**src/rtl/uart_pkg.sv**
```systemverilog
// ---------------------------------------------------------------------------
// uart_pkg
// Shared definitions for the UART transmit path: the arbiter state encoding,
// default bit timing, and the frame-length helper used by uart_send,
// uart_recv and uart_tx_arb.
// No ports (package).
// ---------------------------------------------------------------------------
package uart_pkg;

    typedef enum logic [1:0] {
        ST_IDLE = 2'd0,   // no lock, waiting for any requester
        ST_HOLD = 2'd1,   // lock held, waiting for the owner's next byte
        ST_WAIT = 2'd2    // a frame is on the line, inputs ignored
    } arb_state_t;

    localparam int DEFAULT_CYCLES_PER_BIT = 10417;  // 100 MHz / 9600 baud
    localparam int DEFAULT_FRAME_BITS     = 10;     // start + 8 data + stop

    // Clock cycles one frame occupies, including the idle guard after it.
    function automatic int frame_cycles(input int cycles_per_bit,
                                        input int frame_bits,
                                        input int guard_cycles);
        return cycles_per_bit * frame_bits + guard_cycles;
    endfunction

    function automatic int max_int(input int a, input int b);
        return (a > b) ? a : b;
    endfunction

endpackage

```
**src/rtl/uart_frame_timer.sv**
```systemverilog
// ---------------------------------------------------------------------------
// uart_frame_timer
// Loadable down-counter. A load sets the count; afterwards it decrements
// once per cycle and parks at zero. done is high while the count is zero,
// so a value of N-1 loaded at an edge makes done rise exactly N cycles later.
// Ports:
//   clk       in   clock
//   rst       in   asynchronous active-high reset (count -> 0)
//   load      in   load load_val this cycle (takes priority over counting)
//   load_val  in   CNT_W-bit value to load
//   done      out  count is zero
// ---------------------------------------------------------------------------
module uart_frame_timer #(
    parameter int CNT_W = 8
) (
    input  logic             clk,
    input  logic             rst,
    input  logic             load,
    input  logic [CNT_W-1:0] load_val,
    output logic             done
);

    logic [CNT_W-1:0] cnt_q;
    logic [CNT_W-1:0] cnt_d;

    always_comb begin
        cnt_d = cnt_q;
        if (load) begin
            cnt_d = load_val;
        end else if (cnt_q != '0) begin
            cnt_d = cnt_q - 1'b1;
        end
    end

    always_ff @(posedge clk or posedge rst) begin
        if (rst) begin
            cnt_q <= '0;
        end else begin
            cnt_q <= cnt_d;
        end
    end

    assign done = (cnt_q == '0);

endmodule

```
**src/rtl/uart_tx_arb.sv**
```systemverilog
// ---------------------------------------------------------------------------
// uart_tx_arb
// Round-robin arbiter sharing one uart_send between two byte requesters.
// A granted requester keeps the transmitter until it sends a byte marked
// last, or until it leaves valid low for LOCK_TIMEOUT cycles while holding
// the lock. uart_send has no busy output, so every frame is timed here and
// the next valid pulse is issued only after FRAME_CYCLES have elapsed.
// Ports:
//   clk, rst                      clock, asynchronous active-high reset
//   reqN_valid/data/last (N=0,1)  requester byte, held until reqN_ready
//   reqN_ready                    1-cycle pulse: byte accepted
//   send_valid                    1-cycle pulse to uart_send
//   send_data                     byte to uart_send, stable until next accept
//   busy                          arbiter state is not IDLE
//   owner                         current / last granted requester
// ---------------------------------------------------------------------------
module uart_tx_arb
    import uart_pkg::*;
#(
    parameter int CYCLES_PER_BIT = DEFAULT_CYCLES_PER_BIT,
    parameter int FRAME_BITS     = DEFAULT_FRAME_BITS,
    parameter int GUARD_CYCLES   = 2,
    parameter int LOCK_TIMEOUT   = 1000000
) (
    input  logic       clk,
    input  logic       rst,
    input  logic       req0_valid,
    input  logic [7:0] req0_data,
    input  logic       req0_last,
    output logic       req0_ready,
    input  logic       req1_valid,
    input  logic [7:0] req1_data,
    input  logic       req1_last,
    output logic       req1_ready,
    output logic       send_valid,
    output logic [7:0] send_data,
    output logic       busy,
    output logic       owner
);

    localparam int FRAME_CYCLES = frame_cycles(CYCLES_PER_BIT, FRAME_BITS, GUARD_CYCLES);
    localparam int CNT_W        = $clog2(max_int(FRAME_CYCLES, LOCK_TIMEOUT) + 1);

    // Timed states last exactly their cycle count: WAIT holds for
    // FRAME_CYCLES cycles after the accept edge, HOLD for LOCK_TIMEOUT.
    localparam logic [CNT_W-1:0] FRAME_LOAD = CNT_W'(FRAME_CYCLES - 1);
    localparam logic [CNT_W-1:0] LOCK_LOAD  = CNT_W'(LOCK_TIMEOUT - 1);

    arb_state_t state_q, state_d;

    logic       owner_q, owner_d;
    logic       ptr_q, ptr_d;
    logic       last_q, last_d;
    logic       send_valid_q, send_valid_d;
    logic [7:0] send_data_q, send_data_d;
    logic       req0_ready_q, req0_ready_d;
    logic       req1_ready_q, req1_ready_d;
    logic       busy_q, busy_d;

    logic             accept;
    logic             grant;
    logic             owner_valid;
    logic             timer_load;
    logic [CNT_W-1:0] timer_load_val;
    logic             timer_done;

    // One timer serves both the frame gap and the lock timeout; the two
    // are never needed at the same time.
    uart_frame_timer #(
        .CNT_W (CNT_W)
    ) u_timer (
        .clk      (clk),
        .rst      (rst),
        .load     (timer_load),
        .load_val (timer_load_val),
        .done     (timer_done)
    );

    assign owner_valid = owner_q ? req1_valid : req0_valid;

    // State register
    always_ff @(posedge clk or posedge rst) begin
        if (rst) begin
            state_q <= ST_IDLE;
        end else begin
            state_q <= state_d;
        end
    end

    // Next-state and grant decision
    always_comb begin
        state_d = state_q;
        accept  = 1'b0;
        grant   = owner_q;
        case (state_q)
            ST_IDLE: begin
                // The pointer only breaks ties; a lone requester always wins.
                if (req0_valid && req1_valid) begin
                    accept = 1'b1;
                    grant  = ptr_q;
                end else if (req0_valid) begin
                    accept = 1'b1;
                    grant  = 1'b0;
                end else if (req1_valid) begin
                    accept = 1'b1;
                    grant  = 1'b1;
                end
            end
            ST_HOLD: begin
                // Only the lock owner is looked at while the lock is held.
                if (owner_valid) begin
                    accept = 1'b1;
                    grant  = owner_q;
                end else if (timer_done) begin
                    state_d = ST_IDLE;
                end
            end
            ST_WAIT: begin
                if (timer_done) begin
                    state_d = last_q ? ST_IDLE : ST_HOLD;
                end
            end
            default: state_d = ST_IDLE;
        endcase
        if (accept) begin
            state_d = ST_WAIT;
        end
    end

    // Registered outputs, datapath and timer control
    always_comb begin
        owner_d        = owner_q;
        ptr_d          = ptr_q;
        last_d         = last_q;
        send_data_d    = send_data_q;
        send_valid_d   = accept;
        req0_ready_d   = accept && !grant;
        req1_ready_d   = accept && grant;
        busy_d         = (state_d != ST_IDLE);
        timer_load     = 1'b0;
        timer_load_val = FRAME_LOAD;

        if (accept) begin
            owner_d        = grant;
            send_data_d    = grant ? req1_data : req0_data;
            last_d         = grant ? req1_last : req0_last;
            timer_load     = 1'b1;
            timer_load_val = FRAME_LOAD;
        end else if (state_q == ST_WAIT && timer_done && !last_q) begin
            timer_load     = 1'b1;
            timer_load_val = LOCK_LOAD;
        end

        // Returning to IDLE means the lock is gone (packet end or timeout):
        // hand tie-break priority to the other requester.
        if (!accept && state_q != ST_IDLE && state_d == ST_IDLE) begin
            ptr_d = ~owner_q;
        end
    end

    always_ff @(posedge clk or posedge rst) begin
        if (rst) begin
            owner_q      <= 1'b0;
            ptr_q        <= 1'b0;
            last_q       <= 1'b0;
            send_valid_q <= 1'b0;
            send_data_q  <= 8'h00;
            req0_ready_q <= 1'b0;
            req1_ready_q <= 1'b0;
            busy_q       <= 1'b0;
        end else begin
            owner_q      <= owner_d;
            ptr_q        <= ptr_d;
            last_q       <= last_d;
            send_valid_q <= send_valid_d;
            send_data_q  <= send_data_d;
            req0_ready_q <= req0_ready_d;
            req1_ready_q <= req1_ready_d;
            busy_q       <= busy_d;
        end
    end

    assign req0_ready = req0_ready_q;
    assign req1_ready = req1_ready_q;
    assign send_valid = send_valid_q;
    assign send_data  = send_data_q;
    assign busy       = busy_q;
    assign owner      = owner_q;

endmodule

```
**config.mk**
```make
export PLATFORM = asap7
export DESIGN_NAME = uart_tx_arb
export DESIGN_NICKNAME = d
export VERILOG_FILES = /design/src/rtl/uart_pkg.sv /design/src/rtl/uart_frame_timer.sv /design/src/rtl/uart_tx_arb.sv
export SDC_FILE = /design/constraint.sdc
export NUM_CORES = 1
export LEC_CHECK = 0
export BUFFER_PORTS_ARGS = -buffer_cell BUFx2_ASAP7_75t_R
export CORE_UTILIZATION = 45
export CORNER = TC
export DETAILED_ROUTE_END_ITERATION = 10
export PLACE_DENSITY = 0.64
export SYNTH_ARGS = -nofsm -noshare
export SYNTH_HDL_FRONTEND = slang
export SYNTH_SLANG_ARGS = --single-unit
```
**constraint.sdc**
```tcl
# times in ps, capacitances in fF
create_clock -name clk -period 400 [get_ports clk]
set_input_delay 100 -clock clk [delete_from_list [all_inputs] [get_ports clk]]
set_output_delay 100 -clock clk [all_outputs]
set_load 2 [all_outputs]
```
==> results of run 1 <==
==> cells by family (layout without fill, tap and decap cells) <==
family | count (synthesis) | count (layout) | synth area share, %
xor+xnor | 7 | 7 | 3.66
flops | 37 | 37 | 44.6
other cells | 1 | 37 | 0.139
buf+inv | 39 | 76 | 7.00
simple gates | 77 | 77 | 25.3
compound gates | 52 | 52 | 19.3
==> flip-flops by register name (all words and copies together), names as in the netlist <==
register,count
u_timer.cnt_q,20
last_q,1
send_valid,1
owner,1
send_data,8
state_q,2
req0_ready,1
ptr_q,1
req1_ready,1
busy,1
==> cells in the final DEF (no fill, tap or decap), types with 2 or more instances in the layout <==
master and n:
AND2x2 13, AND3x1 17, AND4x1 4, AND4x2 3
AND5x2 2, AO21x1 9, AO221x1 2, AOI21x1 14
BUFx10 2, BUFx2 40, BUFx3 4, DFFASRHQNx1 37
INVx1 29, NAND2x1 19, NAND3x1 4, NOR2x1 5
OA211x2 12, OA21x2 7, OAI21x1 2, OR3x1 3
TIEHIx1 37, XNOR2x2 2, XOR2x2 3
==> stage by stage <==
stage / setup WS (ps) / util [%]
after floorplan: 111 / -
after global placement: 61.2 / 54.5
after detailed placement: 58.2 / 54.5
after CTS: 114 / 55.8
after global routing: 100 / 55.8
final: 112 / 55.8
==> worst paths after layout <==
path	cells past startpoint	slack, ps	start	end
max in group asynchronous	3	285	rst	u_timer.cnt_q[18]
worst min-delay path	1	56	send_data[3]	send_data[3]
worst min register to register	1	56	send_data[3]	send_data[3]
worst max register to register	6	112	owner	send_data[1]
worst max-delay path	6	112	owner	send_data[1]
min in group asynchronous	3	79	rst	u_timer.cnt_q[3]
==> metal layers <==
layer  track usage (%)  share of wire [%]  vias to the layer above
M6                   0                  0                        0
M3                12.1                 48                       95
M4                2.23                7.1                       31
M5                2.36                4.9                        0
M7                   0                  0                        -
M1                   -                  -                      825
M2                13.9                 39                     1199
==> critical path, cell delays in order (launching register included) <==
cell and delay (ps):
DFFASRHQNx1 69, AND2x2 27, AO21x1 30, OAI21x1 18
INVx1 46, OA211x2 63, AOI21x1 13
==> cells in the mapped netlist (2+ instances only) <==
master | count | area (sq um)
AND5x2 | 2 | 0.583
INVx1 | 29 | 1.27
XNOR2x2 | 2 | 0.321
NAND3x1 | 4 | 0.642
AND3x1 | 17 | 1.49
AO221x1 | 2 | 0.292
AND4x1 | 4 | 0.408
OR3x1 | 3 | 0.262
DFFASRHQNx1 | 37 | 14.0
NAND2x1 | 19 | 1.66
OA211x2 | 12 | 1.40
AND4x2 | 3 | 0.350
XOR2x2 | 3 | 0.481
NOR2x1 | 5 | 0.437
BUFx2 | 6 | 0.437
AO21x1 | 9 | 0.787
BUFx3 | 2 | 0.175
OA21x2 | 7 | 0.714
AND2x2 | 13 | 1.14
OAI21x1 | 2 | 0.233
AOI21x1 | 14 | 1.63
==> layout make-up <==
cell class	instances	share of cell area [%]
Inverter	30	3.53
Multi-Input combinational cell	136	40.4
Clock buffer	8	2.25
Timing Repair Buffer	38	7.53
Sequential cell	37	37.3
Tap cell	60	4.65
Tie cell	37	4.31
==> report_power, final <==
group	switching (mW)	total (mW)	internal (mW)
logic	0.0500	0.101	0.0514
registers	0.0229	0.145	0.122
clock network	0.0358	0.0718	0.0360
==> results.json, run 1 <==
{
  "nFillCells": 408,
  "start_kind": "flip-flop",
  "ys_ff_latch": 37,
  "clkSinkCount": 37,
  "drtAntennaViolNets": 0,
  "wl_per_cell_um": 1.54,
  "via_per_inst": 6.21,
  "worst_ir_drop_vdd_uv": 1900,
  "p_leak_nw": 27.1,
  "clock.fmax_mhz": 3480,
  "die_y_um": 10.4,
  "hold_buffers": 0,
  "cts_setup_buffers": 0,
  "grt_start_max_net_pins": 38,
  "placed_area_sq_um": 36.7,
  "wl_m2_um": 209,
  "syn2layout_area_growth_pct": 19.5,
  "status": "completed",
  "die_area_sq_um": 107,
  "clk_path_buf_depth": 2,
  "fin_crit_sh_pct": 71.9,
  "antenna_cells": 0,
  "end_kind": "flip-flop",
  "hold_slack_ps": 55.8,
  "drive_gt1_share_pct": 34.3,
  "wl_um": 533,
  "wl_m3_um": 258,
  "tns_ps": 0,
  "relSlewSlack_pct": 64.1,
  "first_global_vias": 1969,
  "yosys_warnings": 1,
  "grt_pass1_wl_um": 872,
  "final_area_sq_um": 37.6,
  "drc": 0,
  "slew_violations": 0,
  "die_width_um": 10.4,
  "grtUsageTotal_pct": 6.23,
  "numPortBuffers": 34,
  "gp_congestion": 0.504,
  "synthArstFlopShare_pct": 100,
  "syn_area_per_cell_sq_um": 0.148,
  "dp_cells": 338,
  "hold_path.class": "flip-flop to flip-flop",
  "core_area_sq_um": 67.4,
  "fin_nets": 307,
  "ctsResizeCount": 0,
  "cts_root_buf": "BUFx2",
  "overflow": 0,
  "hold_viol": 0,
  "cts_tree": "done",
  "syn_inst": 213,
  "drtIter0Drc": 69,
  "ys_seq_area_share_pct": 44.6,
  "multi_input_area_sq_um": 15.2,
  "instances_no_fill": 346,
  "cts_buffers": 5,
  "finalClockSkew_ps": 7.55,
  "critPathKind": "flip-flop to flip-flop",
  "syn_area_sq_um": 31.5,
  "clkSlewWorstSetupHoldPaths_ps": 34,
  "maxCapViolCount": 0,
  "rsz0062_at_grt": "no",
  "io_pins": 35,
  "finalSetupViolCount": 0,
  "p_total_uw": 318,
  "worst_pin_slew_ps": 115,
  "h-tree-depth": 2,
  "worst-path-max-fanout": 15,
  "dp_hpwl_um": 380,
  "critical_path_required_ps": 434,
  "critPathArrivalTime_ps": 322,
  "insertion_delay_ps": 54,
  "min_period_ps": 288,
  "start_util_pct": 46.7,
  "synth_flop_cell": "DFFASRHQNx1",
  "power_density_nw_per_um2": 8470,
  "firstDrtPassIters": 3,
  "wl_m4_um": 38,
  "dr_total_vias": 2150,
  "ys_types": 39,
  "final-seq-area_sq_um": 14.0,
  "num_rows": 30
}
Power figures use the tool's default switching activity.
==> run 2: changes to the inputs <==
- clock period: 400 -> 270 ps (I/O delays scaled with it)
==> run 2 against run 1 <==
Net effect:
- clock power increased by 57%
- sequential power increased by 43%
- via count increased by 3.1%
- first-iteration DRC count decreased by 39%
- maximum frequency increased by 9.5%
- register-to-register slack got worse by 100 ps
- utilization increased by 3.4 points
- count of clock-buffer cells in the layout unchanged
- global-route usage increased by 0.22 points
- routed wire length increased by 1.3%
- worst hold slack got worse by 8.9 ps
- final area increased by 6.1%
- highest routed layer unchanged
==> results.json, run 2 (synthesis results as in run 1) <==
{
  "r2r_setup_slack_ps": 7,
  "hold_buffers": 0,
  "worst-path-max-fanout": 12,
  "fin_crit_sh_pct": 97.3,
  "mostFrequentLayoutCells": "BUFx2, DFFASRHQNx1, TIEHIx1, INVx1, BUFx3",
  "final_common_cell": "BUFx2",
  "cts_root_buf": "BUFx2",
  "start_kind": "flip-flop",
  "r2r-end": "u_timer.cnt_q[12]",
  "drtIter0Drc": 42,
  "crit_slowest_cell": "DFFASRHQNx1",
  "worstPathCellList": "AND4x1 > AND4x2 > NAND2x2 > NAND2x1 > AO221x2",
  "clkSinkCount": 37,
  "slew_violations": 0,
  "reg2reg_from": "u_timer.cnt_q[10]",
  "cts_setup_buffers": 0,
  "utilization_pct": 59.2,
  "gp_congestion": 0.513,
  "start_util_pct": 46.7,
  "via_per_inst": 5.99,
  "numPortBuffers": 34,
  "status": "completed",
  "hold_viol": 0,
  "core_area_sq_um": 67.4,
  "num_rows": 30,
  "dp_hpwl_um": 407,
  "nFillCells": 376,
  "hold_path.class": "input port to flip-flop",
  "power_density_nw_per_um2": 12500,
  "placed_area_sq_um": 38.7,
  "die_y_um": 10.4,
  "grt_pass1_wl_um": 901,
  "p_leak_nw": 31.4,
  "end_kind": "flip-flop",
  "grtUsageTotal_pct": 6.45,
  "hold_start": "req0_data[5]",
  "min_period_ps": 263,
  "drive_gt1_share_pct": 39.4,
  "rsz0062_at_grt": "no",
  "largest_reg_flops": 20,
  "drc": 0,
  "finalSetupViolCount": 0,
  "cts_buffers": 5,
  "critPathMaxStageDelay_ps": 77,
  "tns_ps": 0,
  "ctsResizeCount": 0,
  "critical_path_required_ps": 305,
  "die_area_sq_um": 107,
  "finalClockSkew_ps": 5.72,
  "grt_start_max_net_pins": 38,
  "critPathKind": "flip-flop to flip-flop",
  "dr_total_vias": 2217,
  "wl_um": 540,
  "fin_nets": 331,
  "relSlewSlack_pct": 65.5,
  "clkSlewWorstSetupHoldPaths_ps": 36,
  "h-tree-depth": 2,
  "die_width_um": 10.4,
  "p_total_uw": 499,
  "drtAntennaViolNets": 0,
  "regMostFlops": "u_timer.cnt_q",
  "overflow": 0,
  "wl_per_cell_um": 1.46,
  "maxCapViolCount": 0,
  "worst_pin_slew_ps": 110,
  "first_global_vias": 2035,
  "worst_ir_drop_vdd_uv": 3070,
  "rr_worst_depth": 5,
  "syn2layout_area_growth_pct": 26.7,
  "cts_tree": "done",
  "startpoint": "u_timer.cnt_q[10]",
  "firstDrtPassIters": 3,
  "critPathArrivalTime_ps": 298,
  "io_pins": 35,
  "clock.fmax_mhz": 3810,
  "endpoint": "u_timer.cnt_q[12]",
  "final_area_sq_um": 39.9,
  "insertion_delay_ps": 53,
  "antenna_cells": 0,
  "clk_path_buf_depth": 2
}
==> run 2: routing by layer <==
| layer | global-route usage [%] | up-vias | routed length, um |
|---|---|---|---|
| M1 | - | 874 | - |
| M2 | 14.2 | 1209 | 205 |
| M3 | 12.7 | 103 | 265 |
| M4 | 2.38 | 31 | 43 |
| M5 | 2.32 | 0 | 26 |
| M6 | 0 | 0 | 0 |
| M7 | 0 | - | 0 |
==> run 2: report_power, final <==
group          leakage (nW)  internal (mW)  switching, mW
registers              6.58          0.181         0.0267
clock network          1.13         0.0590         0.0537
logic                  23.7         0.0940         0.0851
total                  31.4          0.334          0.166
==> run 2: critical path: cells and delay by family, from the launching register on <==
family | cells | cell delay (ps)
AOI/OAI and AO/OA | 1 | 32
DFF | 1 | 77
and+or+nand+nor | 4 | 133
==> run 2: worst min-delay path by stage <==
stage	end	depth (start not counted)
2_1_floorplan	send_data[0]	1
3_3_place_gp	send_data[5]	1
3_5_place_dp	send_data[6]	1
4_1_cts	last_q	4
5_1_grt	send_data[6]	4
6_report	send_data[5]	4
==> run 2: cell type report <==
class                   instances  area [sq um]  share of cell area, %
multi-input cells             136          15.2                   38.1
flip-flops and latches         37          14.0                   35.2
repair buffers                 62          5.04                   12.7
well taps                      60          1.75                   4.39
tie cells                      37          1.62                   4.06
inverters                      30          1.33                   3.33
clock buffers                   8         0.919                   2.30
==> run 2: stage by stage <==
stage	worst slack, ps	instances	hold slack (ps)
floorplan	6.10	249	56.0
detailed placement	-1.08	359	58.2
global placement	0.380	359	58.0
finish	7.28	370	46.8
global route	0.0895	370	44.2
CTS	3.83	367	45.8
==> run 3: changes to the inputs <==
- ABC_CLOCK_PERIOD_IN_PS: not set -> 270
- PLACE_DENSITY: 0.64 -> not set
- PLACE_DENSITY_LB_ADDON: not set -> 0.15
==> run 3 against run 2 <==
Net effect:
- clock power fell by 4%
- clock skew down 0.85 ps
- count of clock-buffer cells in the layout down 1
- largest cell class unchanged
- largest power group unchanged
- highest routed layer unchanged
==> results.json, run 3 (synthesis results as in run 1) <==
{
  "die_width_um": 10.4,
  "clkSlewWorstSetupHoldPaths_ps": 37,
  "num_rows": 30,
  "grt_pass1_wl_um": 957,
  "m2_usage_pct": 14.2,
  "slew_violations": 0,
  "drive_gt1_share_pct": 40.3,
  "grtUsageTotal_pct": 6.77,
  "cts_buffers": 5,
  "grt_start_max_net_pins": 38,
  "p_total_uw": 502,
  "antenna_cells": 0,
  "grt-busiest-layer": "M2",
  "finalClockSkew_ps": 4.87,
  "clkSinkCount": 37,
  "insertion_delay_ps": 54,
  "worst-path-max-fanout": 7,
  "fin_crit_sh_pct": 98.2,
  "end_kind": "flip-flop",
  "tns_ps": 0,
  "power_density_nw_per_um2": 12500,
  "use_m4_pct": 2.86,
  "dp_hpwl_um": 421,
  "status": "completed",
  "cts_tree": "done",
  "start_kind": "flip-flop",
  "numPortBuffers": 34,
  "critPathArrivalTime_ps": 303,
  "rsz0062_at_grt": "yes",
  "firstDrtPassIters": 3,
  "layout_setup_ws_ps": 4.88,
  "relSlewSlack_pct": 64.2,
  "core_area_sq_um": 67.4,
  "drtAntennaViolNets": 0,
  "globalRoutem3Util_pct": 13.9,
  "h-tree-depth": 2,
  "finalSetupViolCount": 0,
  "critPathKind": "flip-flop to flip-flop",
  "dp_cells": 360,
  "instances_no_fill": 373,
  "gp_congestion": 0.535,
  "hold_path.class": "input port to async pin",
  "maxCapViolCount": 0,
  "wl_um": 565,
  "nFillCells": 391,
  "io_pins": 35,
  "hold_viol": 0,
  "regMostFlops": "u_timer.cnt_q",
  "wl_per_cell_um": 1.51,
  "clk_path_buf_depth": 2,
  "hold_buffers": 0,
  "clock.fmax_mhz": 3770,
  "die_y_um": 10.4,
  "drc": 0,
  "syn2layout_area_growth_pct": 27.4,
  "dp_slack_ps": -3.15,
  "hold_slack_ps": 44.4,
  "largest_reg_flops": 20,
  "overflow": 0,
  "p_leak_nw": 31.9,
  "final_common_cell": "BUFx2",
  "die_area_sq_um": 107,
  "cts_root_buf": "BUFx2",
  "dr_total_vias": 2227,
  "mostFrequentLayoutCells": "BUFx2, DFFASRHQNx1, TIEHIx1, INVx1, BUFx3",
  "worst_ir_drop_vdd_uv": 2580,
  "worst_pin_slew_ps": 115,
  "drtIter0Drc": 40,
  "fin_nets": 334,
  "min_period_ps": 265,
  "critical_path_required_ps": 308,
  "first_global_vias": 2117,
  "via_per_inst": 5.97,
  "start_util_pct": 46.7
}
-- run 3: worst paths after layout --
| kind | to | slack [ps] | cells after the start | startpoint |
|---|---|---|---|---|
| max | u_timer.cnt_q[19] | 5 | 5 | u_timer.cnt_q[3] |
| min | u_timer.cnt_q[4] | 44 | 3 | rst |
| max reg2reg | u_timer.cnt_q[19] | 5 | 5 | u_timer.cnt_q[3] |
| min reg2reg | send_data[4] | 56 | 1 | send_data[4] |
| max in group asynchronous | ptr_q | 190 | 3 | rst |
| min in group clk | send_data[2] | 45 | 4 | req0_data[2] |
-- run 3: layout make-up --
| type | count | area, sq um | share of cell area, % |
|---|---|---|---|
| clock buffer | 7 | 0.773 | 1.93 |
| timing repair buffer | 65 | 5.31 | 13.2 |
| multi-input combinational | 136 | 15.2 | 37.9 |
| tie | 37 | 1.62 | 4.04 |
| inverter | 30 | 1.33 | 3.31 |
| tap | 60 | 1.75 | 4.36 |
| clock inverter | 1 | 0.0875 | 0.218 |
| sequential | 37 | 14.0 | 35.0 |
-- run 3: worst max-delay path, cell delays in order (launching register included) --
cell	delay, ps
DFFASRHQNx1	68
AND5x2	54
AND4x2	46
AND3x1	32
AND3x1	26
OA21x2	22
-- run 3: per-stage QoR --
| step | cell area, sq um | utilization (%) |
|---|---|---|
| after floorplan | 33.0 | - |
| after global placement | 38.7 | 57.5 |
| after detailed placement | 38.7 | 57.5 |
| after CTS | 39.6 | 58.8 |
| after global routing | 40.1 | 59.5 |
| final | 40.1 | 59.5 |
-- run 3: routing by layer --
layer | up-vias | wire length [um]
M1 | 880 | -
M2 | 1235 | 211
M3 | 93 | 289
M4 | 19 | 48
M5 | 0 | 16
M6 | 0 | 0
M7 | - | 0
-- run 3: what timing repair did --
| action | CTS | global route |
|---|---|---|
| hold endpoints to repair | 0 | 0 |
| endpoints found under the setup margin | 0 | 10 |
| resized for setup | 0 | 1 |
| setup buffers | 0 | 5 |
-- run 3: power by group --
group	internal (mW)	switching, mW	leakage (nW)
Combinational	0.0982	0.0886	24.3
Sequential	0.181	0.0256	6.58
Clock	0.0516	0.0571	1.06
Total	0.330	0.171	31.9
